==> src/rtl/cla_mp_add_seq.sv <==
// ---------------------------------------------------------------------------
// cla_mp_add_seq -- multi-precision add/subtract sequencer.
//
// One N-bit carry-lookahead slice (cla_n_bit) is shared across WORDS operand
// words. The block processes one word per clock, least significant word first.
// The carry is kept in a register between words. Subtraction is done as
// A + ~B + 1: B is inverted when it is latched, and the carry is seeded with 1.
//
// Ports:
//   clk, rst_n            clock, synchronous active-low reset
//   start_valid/ready     command handshake; sub, op_a, op_b sampled on accept
//   res_valid/ready       result handshake
//   result                N*WORDS-bit sum or difference
//   cout                  carry out of the MSB (subtract: 1 = no borrow)
//   ovf                   two's-complement signed overflow
//   zero                  result == 0
// ---------------------------------------------------------------------------

// N-bit carry-lookahead adder slice. Every carry is computed as a flat
// sum-of-products over the generate/propagate terms, not as a ripple chain.
module cla_n_bit #(
  parameter int N = 4
) (
  input  logic [N-1:0] a,
  input  logic [N-1:0] b,
  input  logic         cin,
  output logic [N-1:0] sum,
  output logic         cout
);
  logic [N-1:0] p;
  logic [N-1:0] g;
  logic [N:0]   c;

  assign p = a ^ b;
  assign g = a & b;

  // c[i+1] = g[i] | p[i]g[i-1] | ... | p[i..0]cin
  always_comb begin
    logic term;
    logic acc;
    // NOTE: every variable written here gets a default before any
    // conditional use; otherwise synthesis infers a latch.
    c    = '0;
    term = 1'b0;
    acc  = 1'b0;
    c[0] = cin;
    for (int i = 0; i < N; i++) begin
      term = cin;
      for (int k = 0; k <= i; k++) term = term & p[k];
      acc = term;
      for (int j = 0; j <= i; j++) begin
        term = g[j];
        for (int k = j + 1; k <= i; k++) term = term & p[k];
        acc = acc | term;
      end
      c[i+1] = acc;
    end
  end

  assign sum  = p ^ c[N-1:0];
  assign cout = c[N];
endmodule

module cla_mp_add_seq #(
  parameter int N     = 4,
  parameter int WORDS = 4,
  parameter int IW    = 2
) (
  input  logic                 clk,
  input  logic                 rst_n,
  input  logic                 start_valid,
  output logic                 start_ready,
  input  logic                 sub,
  input  logic [N*WORDS-1:0]   op_a,
  input  logic [N*WORDS-1:0]   op_b,
  output logic                 res_valid,
  input  logic                 res_ready,
  output logic [N*WORDS-1:0]   result,
  output logic                 cout,
  output logic                 ovf,
  output logic                 zero
);
  localparam int W = N * WORDS;

  typedef enum logic [1:0] {
    IDLE = 2'd0,
    RUN  = 2'd1,
    DONE = 2'd2
  } state_t;

  state_t         state;
  logic [W-1:0]   a_reg;
  logic [W-1:0]   b_reg;  // already inverted when the command is a subtract
  logic           carry;
  logic [IW-1:0]  idx;

  logic [N-1:0]   s_a;
  logic [N-1:0]   s_b;
  logic [N-1:0]   s_sum;
  logic           s_cout;
  logic           last;

  assign s_a  = a_reg[idx*N +: N];
  assign s_b  = b_reg[idx*N +: N];
  assign last = (idx == IW'(WORDS - 1));

  cla_n_bit #(.N(N)) u_slice (
    .a    (s_a),
    .b    (s_b),
    .cin  (carry),
    .sum  (s_sum),
    .cout (s_cout)
  );

  always_ff @(posedge clk) begin
    // NOTE: sequential state uses non-blocking assignments only, so every
    // register samples the values from before this edge.
    if (!rst_n) begin
      state       <= IDLE;
      start_ready <= 1'b1;
      res_valid   <= 1'b0;
      result      <= '0;
      cout        <= 1'b0;
      ovf         <= 1'b0;
      zero        <= 1'b0;
      idx         <= '0;
      carry       <= 1'b0;
      a_reg       <= '0;
      b_reg       <= '0;
    end else begin
      case (state)
        IDLE: begin
          if (start_valid) begin
            a_reg       <= op_a;
            b_reg       <= sub ? ~op_b : op_b;
            carry       <= sub;  // +1 of the two's-complement negate
            idx         <= '0;
            start_ready <= 1'b0;
            state       <= RUN;
          end
        end

        RUN: begin
          result[idx*N +: N] <= s_sum;
          carry              <= s_cout;
          idx                <= idx + 1'b1;
          if (last) begin
            state     <= DONE;
            res_valid <= 1'b1;
            cout      <= s_cout;
            // The sign bits come from the stored operands. For a subtract,
            // b_reg already holds ~B, so the add-overflow rule applies.
            ovf       <= (a_reg[W-1] == b_reg[W-1]) && (s_sum[N-1] != a_reg[W-1]);
            // The lower words are already final in result; the top word is
            // still being written, so the fresh sum is used for it.
            zero      <= (result[(WORDS-1)*N-1:0] == '0) && (s_sum == '0);
          end
        end

        DONE: begin
          if (res_ready) begin
            res_valid   <= 1'b0;
            start_ready <= 1'b1;
            state       <= IDLE;
          end
        end

        default: begin
          state       <= IDLE;
          start_ready <= 1'b1;
          res_valid   <= 1'b0;
        end
      endcase
    end
  end
endmodule

==> config.mk <==
export PLATFORM = ihp-sg13g2
export DESIGN_NAME = cla_mp_add_seq
export DESIGN_NICKNAME = d
export VERILOG_FILES = /design/src/rtl/cla_mp_add_seq.sv
export SDC_FILE = /design/constraint.sdc
export NUM_CORES = 1
export LEC_CHECK = 0
export BUFFER_PORTS_ARGS = -buffer_cell sg13g2_buf_1
export CAP_MARGIN = 40
export CORE_AREA = 22 22 185 172
export CTS_BUF_LIST = sg13g2_buf_8
export DETAILED_ROUTE_END_ITERATION = 12
export DIE_AREA = 0 0 207 194
export MAX_ROUTING_LAYER = Metal4
export PLACE_DENSITY = 0.46
export SYNTH_ARGS = -nofsm -noshare
export SYNTH_HDL_FRONTEND = slang
export SYNTH_SLANG_ARGS = --single-unit
==> constraint.sdc <==
create_clock -name clk -period 2.97 [get_ports clk]
set_input_delay 0.4455 -clock clk [delete_from_list [all_inputs] [get_ports clk]]
set_output_delay 0.4455 -clock clk [all_outputs]
set_load 0.01 [all_outputs]
# ---- Word level (Yosys, flattened, before mapping)
# Index checks and enable logic that the tools add are counted.
dict set report totals {
  reg_bits 58
  out_inout_bits 21
  elab_cells 79
}
dict set report classes {
  n_addsub 2
  eq_ne 8
  n_shift 4
  n_mux 16
  n_bitwise 26
  n_reduce_logical 12
}
# cell count
set op_table {}
lappend op_table {{$neg A4 Y34} 1}
lappend op_table {{$shift A4 B34 Y16 const A} 1}
lappend op_table {{$shiftx A4 B34 Y16} 1}
lappend op_table {{$shiftx A16 B5 Y4} 2}
lappend op_table {{$bwmux W16} 1}
lappend op_table {{$mux W16} 1}
lappend op_table {{$not A16 Y16} 1}
lappend op_table {{$logic_not A12 Y1} 1}
lappend op_table {{$and A1 B1 Y1} 10}
lappend op_table {{$or A1 B1 Y1} 10}
lappend op_table {{$reduce_and A3 Y1} 3}
lappend op_table {{$mux W2} 4}
lappend op_table {{$xor A4 B4 Y4} 2}
lappend op_table {{$ne A2 B2 Y1 const B} 3}
lappend op_table {{$pmux W1 S3} 2}
lappend op_table {{$pmux W2 S3} 1}
lappend op_table {{$reduce_and A2 Y1} 3}
lappend op_table {{$mux W1} 5}
lappend op_table {{$and A4 B4 Y4} 1}
lappend op_table {{$eq A2 B2 Y1 const B} 2}
lappend op_table {{$logic_not A4 Y1} 1}
lappend op_table {{$pmux W2 S2} 1}
lappend op_table {{$add A2 B1 Y2 const B} 1}
lappend op_table {{$eq A2 B1 Y1 const B} 1}
lappend op_table {{other kinds (7)} 9}

# ---- Depth between registers and ports, before layout
# Gate-level depths: netlist (run 1).
dict set report logic_depth {
  word_depth 11
  depth_mapped 9
}

# ---- Hierarchy
# A second synthesis (run 1) with hierarchy kept.
dict set report hier_totals {
  cells_unflattened 321
  area_unflattened_um2 5729.7
}
# mod n_inst cells_per_inst area_per_inst_um2
set by_module_without_submodules {}
lappend by_module_without_submodules {cla_mp_add_seq 1 299 5490.3}
lappend by_module_without_submodules {cla_n_bit 1 22 239.5}

# ---- Least setup slack after synthesis (run 1)
# OpenSTA, ideal clock, no wires.
dict set report synth_path {
  kind {reg-to-reg}
  start {reg idx[0]}
  end {reg ovf}
  arrival_time_ns 1.352
  required_ns 2.845
  path_slack_ns 1.492
  stages_incl_launch_ff 8
  path_cell_list {dfrbpq_1 -> buf_16 -> mux4_1 -> o21ai_1 -> a221oi_1 -> nor4_2 -> and4_1 -> nor3_2}
}
dict set report synth_between {
  elab_chain_len 11
}
# element line_no
set synth_lines {}
lappend synth_lines {{start: declaration} 95} ;# logic [IW-1:0] idx;
lappend synth_lines {{start signal: assignment} 146} ;# idx <= idx + 1'b1;
lappend synth_lines {{$shiftx A16 B5 Y4, on equally long branches} {103, 104}}
lappend synth_lines {{$xor A4 B4 Y4} 34} ;# assign p = a ^ b;
lappend synth_lines {{$and A1 B1 Y1 (3 in series)} 49} ;# for (int k = 0; k <= i; k++) term = term & p[k];
lappend synth_lines {{$or A1 B1 Y1 (3 in series)} 54} ;# acc = acc | term;
lappend synth_lines {{$xor A4 B4 Y4} 60} ;# assign sum = p ^ c[N-1:0];
lappend synth_lines {{$ne A1 B1 Y1} 153} ;# ovf <= (a_reg[W-1] == b_reg[W-1]) && (s_sum[N-1] != a_reg[W-1]);
lappend synth_lines {{$logic_and A1 B1 Y1} 153}
lappend synth_lines {{end signal: assignment} 153}
lappend synth_lines {{end: declaration} 80} ;# output logic ovf,
# Parallel ways exist; a longest one is shown, timed or not.
# A chain may end at the register's enable or synchronous reset.

# ---- Worst setup path in the final report (run 1)
# Same ends and word-level chain as after synthesis.

==> run summary, run 1 <==
status: finished with violations
failing checks: fanout limit
Leakage: 1.08 µW
ys flop type: dfrbpq_1
PwrDens: 287 nW/µm²
largest net degree at the start of global routing: 17
Setup-failing EPs final: 0
antenna-violating nets left: 0
VDD IR max: 0.00212 V
most frequent cells in the layout: buf_1 (81), dfrbpq_1 (58), tiehi (58)
Net Switching: 365 µW
Fmax: 504 MHz
#FFs+latches synth: 58
number of vias per cell: 5.42
cts bufs inserted: 17
# Post-CTS Setup Buffers: 0
Place WS: 0.995 ns
Bufs on Longest Clock Path: 2
Max-Cap Viols: 0
area grow syn2layout: 21.5%
DP HPWL: 9.62 mm
ranking of synthesized cells by area: dfrbpq_1 (50%), o21ai_1 (7.7%), nand2_1 (6.3%), a21oi_1 (6.1%), xnor2_1 (5.7%)
power share of the combinational group: 0.093
vias in the first global route: 2856
total grt overflow: 0
CP Class: reg -> reg
Hold/Removal Path Class: reg -> reg
Initial Utilization: 0.235
first-pass GRT wire length: 18.8 mm
cell-internal power: 1600 µW
Worst EP required: 3.06 ns
n_diodes: 0
Clock Latency Late Sink: 0.22 ns
syn avg cell area: 16.9 µm²
die area: 40200 µm²
GPL Wtd Cong: 0.616
IO Pins: 58
drt initial violations: 89
most common cell after layout, fill and taps aside: buf_1
max-fanout violation count: 1
Startpoint Class: flop
row count: 39
area share of the largest cell type after synthesis: 0.504
# clock sinks: 58
Cell variety after synth: 31
wirelength, routed: 12.0 mm
Hold Fails Final Rpt: 0
core outline area: 24000 µm²
CTS tree: done
Min Clock Period, post-route: 1.99 ns
antenna violations before repair: 0
clk slew on worst S/H paths: 0.03 ns
first-pass iteration count of the detailed router: 4
Switching Share: 0.186
total global-route track usage: 0.0592
vias: 2571
root buffer cell: buf_8
period utilization: 0.668
H-tree levels: 4
CTS Hold Bufs: 0
Yosys top cell by area: dfrbpq_1
Ys Warns: 1
synthesized cell area: 5640 µm²
WL/cell: 25.4 µm
PortBufs: 57
Clk network pwr share: 0.335
residual DRC count: 0
RSZ-0062 raised after global routing: false
final slew viol count: 0
clk_skew: 0.00700 ns
die width: 207 µm
slew margin rel.: 0.847
setup TNS: 0 ns
Tapcells: 0
share of layout cells above drive strength 1: 0.0422
die height: 194 µm
sequential-to-total area share from yosys stat: 0.504
Mapped Cells: 334
WHS: 0.296 ns
post_cts resized: 0
CP Max Fanout: 7
Post-layout nets: 507
filler cell count: 1686
CP Data Arrival Time: 2.08 ns
Worst Tran Pin Value: 0.384 ns
crit path capture type: flop
register share of total power: 0.572
final worst setup slack: 0.985 ns
[final cells by class]
| class | instances | area, µm² | area share |
|---|---|---|---|
| clock buffer | 17 | 401 | 0.0585 |
| clock inverter | 6 | 32.7 | 0.00476 |
| inverter | 8 | 43.5 | 0.00635 |
| multi-input combinational | 245 | 2520 | 0.368 |
| sequential | 58 | 2840 | 0.414 |
| tie | 58 | 421 | 0.0614 |
| timing repair buffer | 82 | 597 | 0.0870 |
[cells in the mapped netlist, types with 2 or more instances]
cell and number:
nand3_1 7, or2_1 4, buf_4 2, a221oi_1 4, and3_1 3, dfrbpq_1 58, a22oi_1 2, or4_1 2
nand2_1 49, nor2_1 33, and4_1 2, nor2b_1 4, and2_1 5, nand4_1 2, nand2b_1 2, a21oi_1 38
o21ai_1 48, buf_1 18, inv_1 8, xnor2_1 22, nor3_1 4, mux4_1 8
[critical path, stage by stage (launching register included)]
cell and delay (ns):
dfrbpq_1 0.21, buf_1 0.29, mux4_1 0.36, o21ai_1 0.22, a221oi_1 0.16, nor4_2 0.33, a221oi_1 0.17, nor3_2 0.11
[metrics by stage]
stage | std cells | utilization | power (µW) | cell area, µm²
2_1_floorplan | 391 | - | 1260 | 6060
3_3_place_gp | 451 | 0.268 | 1310 | 6420
3_5_place_dp | 451 | 0.268 | 1320 | 6420
4_1_cts | 474 | 0.286 | 1990 | 6860
5_1_grt | 474 | 0.286 | 2050 | 6860
6_report | 474 | 0.286 | 1970 | 6860
[final timing paths]
check        depth (start not counted)  slack, ns  endpoint    from
max                                  7       0.98       ovf  idx[0]
min reg2reg                          2       0.30      zero    zero
max reg2reg                          7       0.98       ovf  idx[0]
min                                  2       0.30      zero    zero
[cells by family after synthesis]
group | Yosys count | share of synthesized area
xor+xnor | 23 | 0.0592
mux | 8 | 0.0540
simple gates | 121 | 0.179
buf+inv | 30 | 0.0482
other cells | 1 | 0.00129
flops | 58 | 0.504
compound gates | 93 | 0.155
[metal layers]
metal / routed length [µm] / track usage / vias up / share of wire
Metal1: - / - / 1426 / -
Metal3: 5660 / 0.0721 / 26 / 0.47
Metal2: 6190 / 0.102 / 1119 / 0.51
Metal4: 165 / 0 / 0 / 0.014
Metal5: 0 / - / - / 0
[power groups by stage]
stage                     Sequential (µW)  Combinational [µW]  Clock (µW)
final                                1120                 183         660
after detailed placement             1130                 185           0
after global routing                 1130                 207         711
after global placement               1130                 181           0
after floorplan                      1130                 136           0
after CTS                            1120                 186         676
Power figures use the tool's default switching activity.
==> run 2: changes to the inputs <==
==> constraint.sdc (replaced) <==
create_clock -name clk -period 1.85 [get_ports clk]
set_input_delay 0.2775 -clock clk [delete_from_list [all_inputs] [get_ports clk]]
set_output_delay 0.2775 -clock clk [all_outputs]
set_load 0.01 [all_outputs]
==> run 2 against run 1 <==
The flow still finishes with violations (fanout limit). Die area stayed put. Fmax is 18% higher. Via count is 0.16% higher. Clock skew is 0.0031 ns lower. Critical path depth is 1 lower. Sequential cell count stayed put. Critical path type unchanged. Critical endpoint is now zero. Largest cell class unchanged.
==> run summary, run 2 (synthesis gave the netlist of run 1 again) <==
status: finished with violations (unchanged)
failing checks: fanout limit (unchanged)
cell-internal power: 2580 µW (was 1600 µW)
row count: 39 (unchanged)
Post-DP Area: 6500 µm² (was 6420 µm²)
root buffer cell: buf_8 (unchanged)
crit path capture type: flop (unchanged)
Post-Layout Cell Count: 484 (was 474)
cts bufs inserted: 17 (unchanged)
CTS tree: done (unchanged)
Switching Share: 0.187 (was 0.186)
Initial Utilization: 0.235 (unchanged)
clk slew on worst S/H paths: 0.03 ns (about the same)
Setup-failing EPs final: 0 (unchanged)
Leakage: 1.08 µW (about the same)
most common cell after layout, fill and taps aside: buf_1 (unchanged)
H-tree levels: 4 (unchanged)
Max-Cap Viols: 0 (unchanged)
largest net degree at the start of global routing: 17 (unchanged)
Min Clock Period, post-route: 1.68 ns (was 1.99 ns)
Tapcells: 0 (unchanged)
CTS Hold Bufs: 0 (unchanged)
max-fanout violation count: 1 (unchanged)
Net Switching: 595 µW (was 365 µW)
Sequential Area: 2840 µm² (about the same)
Worst EP required: 1.94 ns (was 3.06 ns)
Startpoint Class: flop (unchanged)
vias: 2575 (was 2571)
final slew viol count: 0 (unchanged)
Hold/Removal Path Class: in -> reg (was reg -> reg)
PwrDens: 457 nW/µm² (was 287 nW/µm²)
total grt overflow: 0 (unchanged)
Place WS: -0.0372 ns (was 0.995 ns)
Clk network pwr share: 0.334 (was 0.335)
CP Max Fanout: 8 (was 7)
power share of the combinational group: 0.097 (was 0.093)
CP Data Arrival Time: 1.78 ns (was 2.08 ns)
die area: 40200 µm² (unchanged)
Fmax: 594 MHz (was 504 MHz)
RSZ-0062 raised after global routing: false (unchanged)
antenna-violating nets left: 0 (unchanged)
Post-layout nets: 517 (was 507)
# clock sinks: 58 (unchanged)
register share of total power: 0.569 (was 0.572)
drt initial violations: 79 (was 89)
period utilization: 0.910 (was 0.668)
antenna violations before repair: 0 (unchanged)
most frequent cells in the layout: buf_1 (86), tiehi (58), dfrbpq_1 (57) (was buf_1 (81), dfrbpq_1 (58), tiehi (58))
CP Class: reg -> reg (unchanged)
residual DRC count: 0 (unchanged)
multi-input logic area: 2520 µm² (unchanged)
die height: 194 µm (unchanged)
Clock Latency Late Sink: 0.22 ns (about the same)
PortBufs: 57 (unchanged)
total power: 3180 µW (was 1970 µW)
slew margin rel.: 0.874 (was 0.847)
Design Area, Final: 6960 µm² (was 6860 µm²)
first-pass iteration count of the detailed router: 4 (unchanged)
n_diodes: 0 (unchanged)
Hold Fails Final Rpt: 0 (unchanged)
area grow syn2layout: 23.3% (was 21.5%)
GPL Wtd Cong: 0.615 (was 0.616)
final worst setup slack: 0.167 ns (was 0.985 ns)
share of layout cells above drive strength 1: 0.0537 (was 0.0422)
Bufs on Longest Clock Path: 2 (unchanged)
Final Util: 0.290 (was 0.286)
DP Cell Count: 459 (was 451)
number of vias per cell: 5.32 (was 5.42)
Worst Tran Pin Value: 0.315 ns (was 0.384 ns)
first-pass GRT wire length: 18.8 mm (about the same)
clk_skew: 0.00388 ns (was 0.00700 ns)
DP HPWL: 9.67 mm (was 9.62 mm)
total global-route track usage: 0.0590 (was 0.0592)
die width: 207 µm (unchanged)
WL/cell: 24.9 µm (was 25.4 µm)
core outline area: 24000 µm² (unchanged)
IO Pins: 58 (unchanged)
wirelength, routed: 12.0 mm (about the same)
vias in the first global route: 2838 (was 2856)
VDD IR max: 0.00570 V (was 0.00212 V)
filler cell count: 1659 (was 1686)
==> run 2: changes by cell type in the layout (fill, tap and decap cells not counted) <==
cell / delta
dfrbpq_1: -1
dfrbpq_2: +1
buf_2: +4
buf_8: +1
buf_1: +5
==> run 2: critical path: stages (launching register included) <==
cell,delay [ns]
dfrbpq_2,0.29
mux4_1,0.32
o21ai_1,0.24
a21o_1,0.20
xnor2_1,0.20
or4_1,0.23
o21ai_1,0.08
==> run 2: worst paths after layout <==
kind	start	end	slack, ns	cells after the start
worst max-delay path	idx[0]	zero	0.17	6
worst min-delay path	op_a[14]	a_reg[14]	0.22	3
worst max register to register	idx[0]	zero	0.17	6
worst min register to register	zero	zero	0.30	2
==> run 2: area by class of cell <==
class,count,area share
flip-flops and latches,58,0.409
clock buffers,17,0.0576
tie cells,58,0.0605
repair buffers,92,0.0996
multi-input cells,245,0.363
inverters,8,0.00626
clock inverters,6,0.00469
==> run 2: metrics by stage <==
step | hold slack [ns] | TNS [ns]
CTS | 0.212 | 0
floorplan | 0.285 | 0
finish | 0.224 | 0
global placement | 0.288 | 0
global route | 0.222 | 0
detailed placement | 0.295 | -0.0372
==> run 2: power by group through the flow <==
| stage | Clock, µW | Sequential, µW | Combinational (µW) |
|---|---|---|---|
| 2_1_floorplan | 0 | 1810 | 218 |
| 3_3_place_gp | 0 | 1820 | 298 |
| 3_5_place_dp | 0 | 1820 | 303 |
| 4_1_cts | 1090 | 1810 | 310 |
| 5_1_grt | 1140 | 1810 | 345 |
| 6_report | 1060 | 1810 | 308 |
==> run 2: layer usage <==
| layer | vias up | part of all wire | track usage | wire length, µm |
|---|---|---|---|---|
| Metal1 | 1446 | - | - | - |
| Metal2 | 1098 | 0.50 | 0.0964 | 6050 |
| Metal3 | 31 | 0.49 | 0.0751 | 5860 |
| Metal4 | 0 | 0.010 | 0.000675 | 123 |
| Metal5 | - | 0 | - | 0 |
==> run 2: repair_timing <==
| action | in CTS | in global routing |
|---|---|---|
| pin swaps | 1 | 0 |
| gates resized for setup | 0 | 1 |
| setup buffers | 2 | 0 |
| endpoints found under the setup margin | 1 | 11 |
| endpoints found under the hold margin | 0 | 0 |
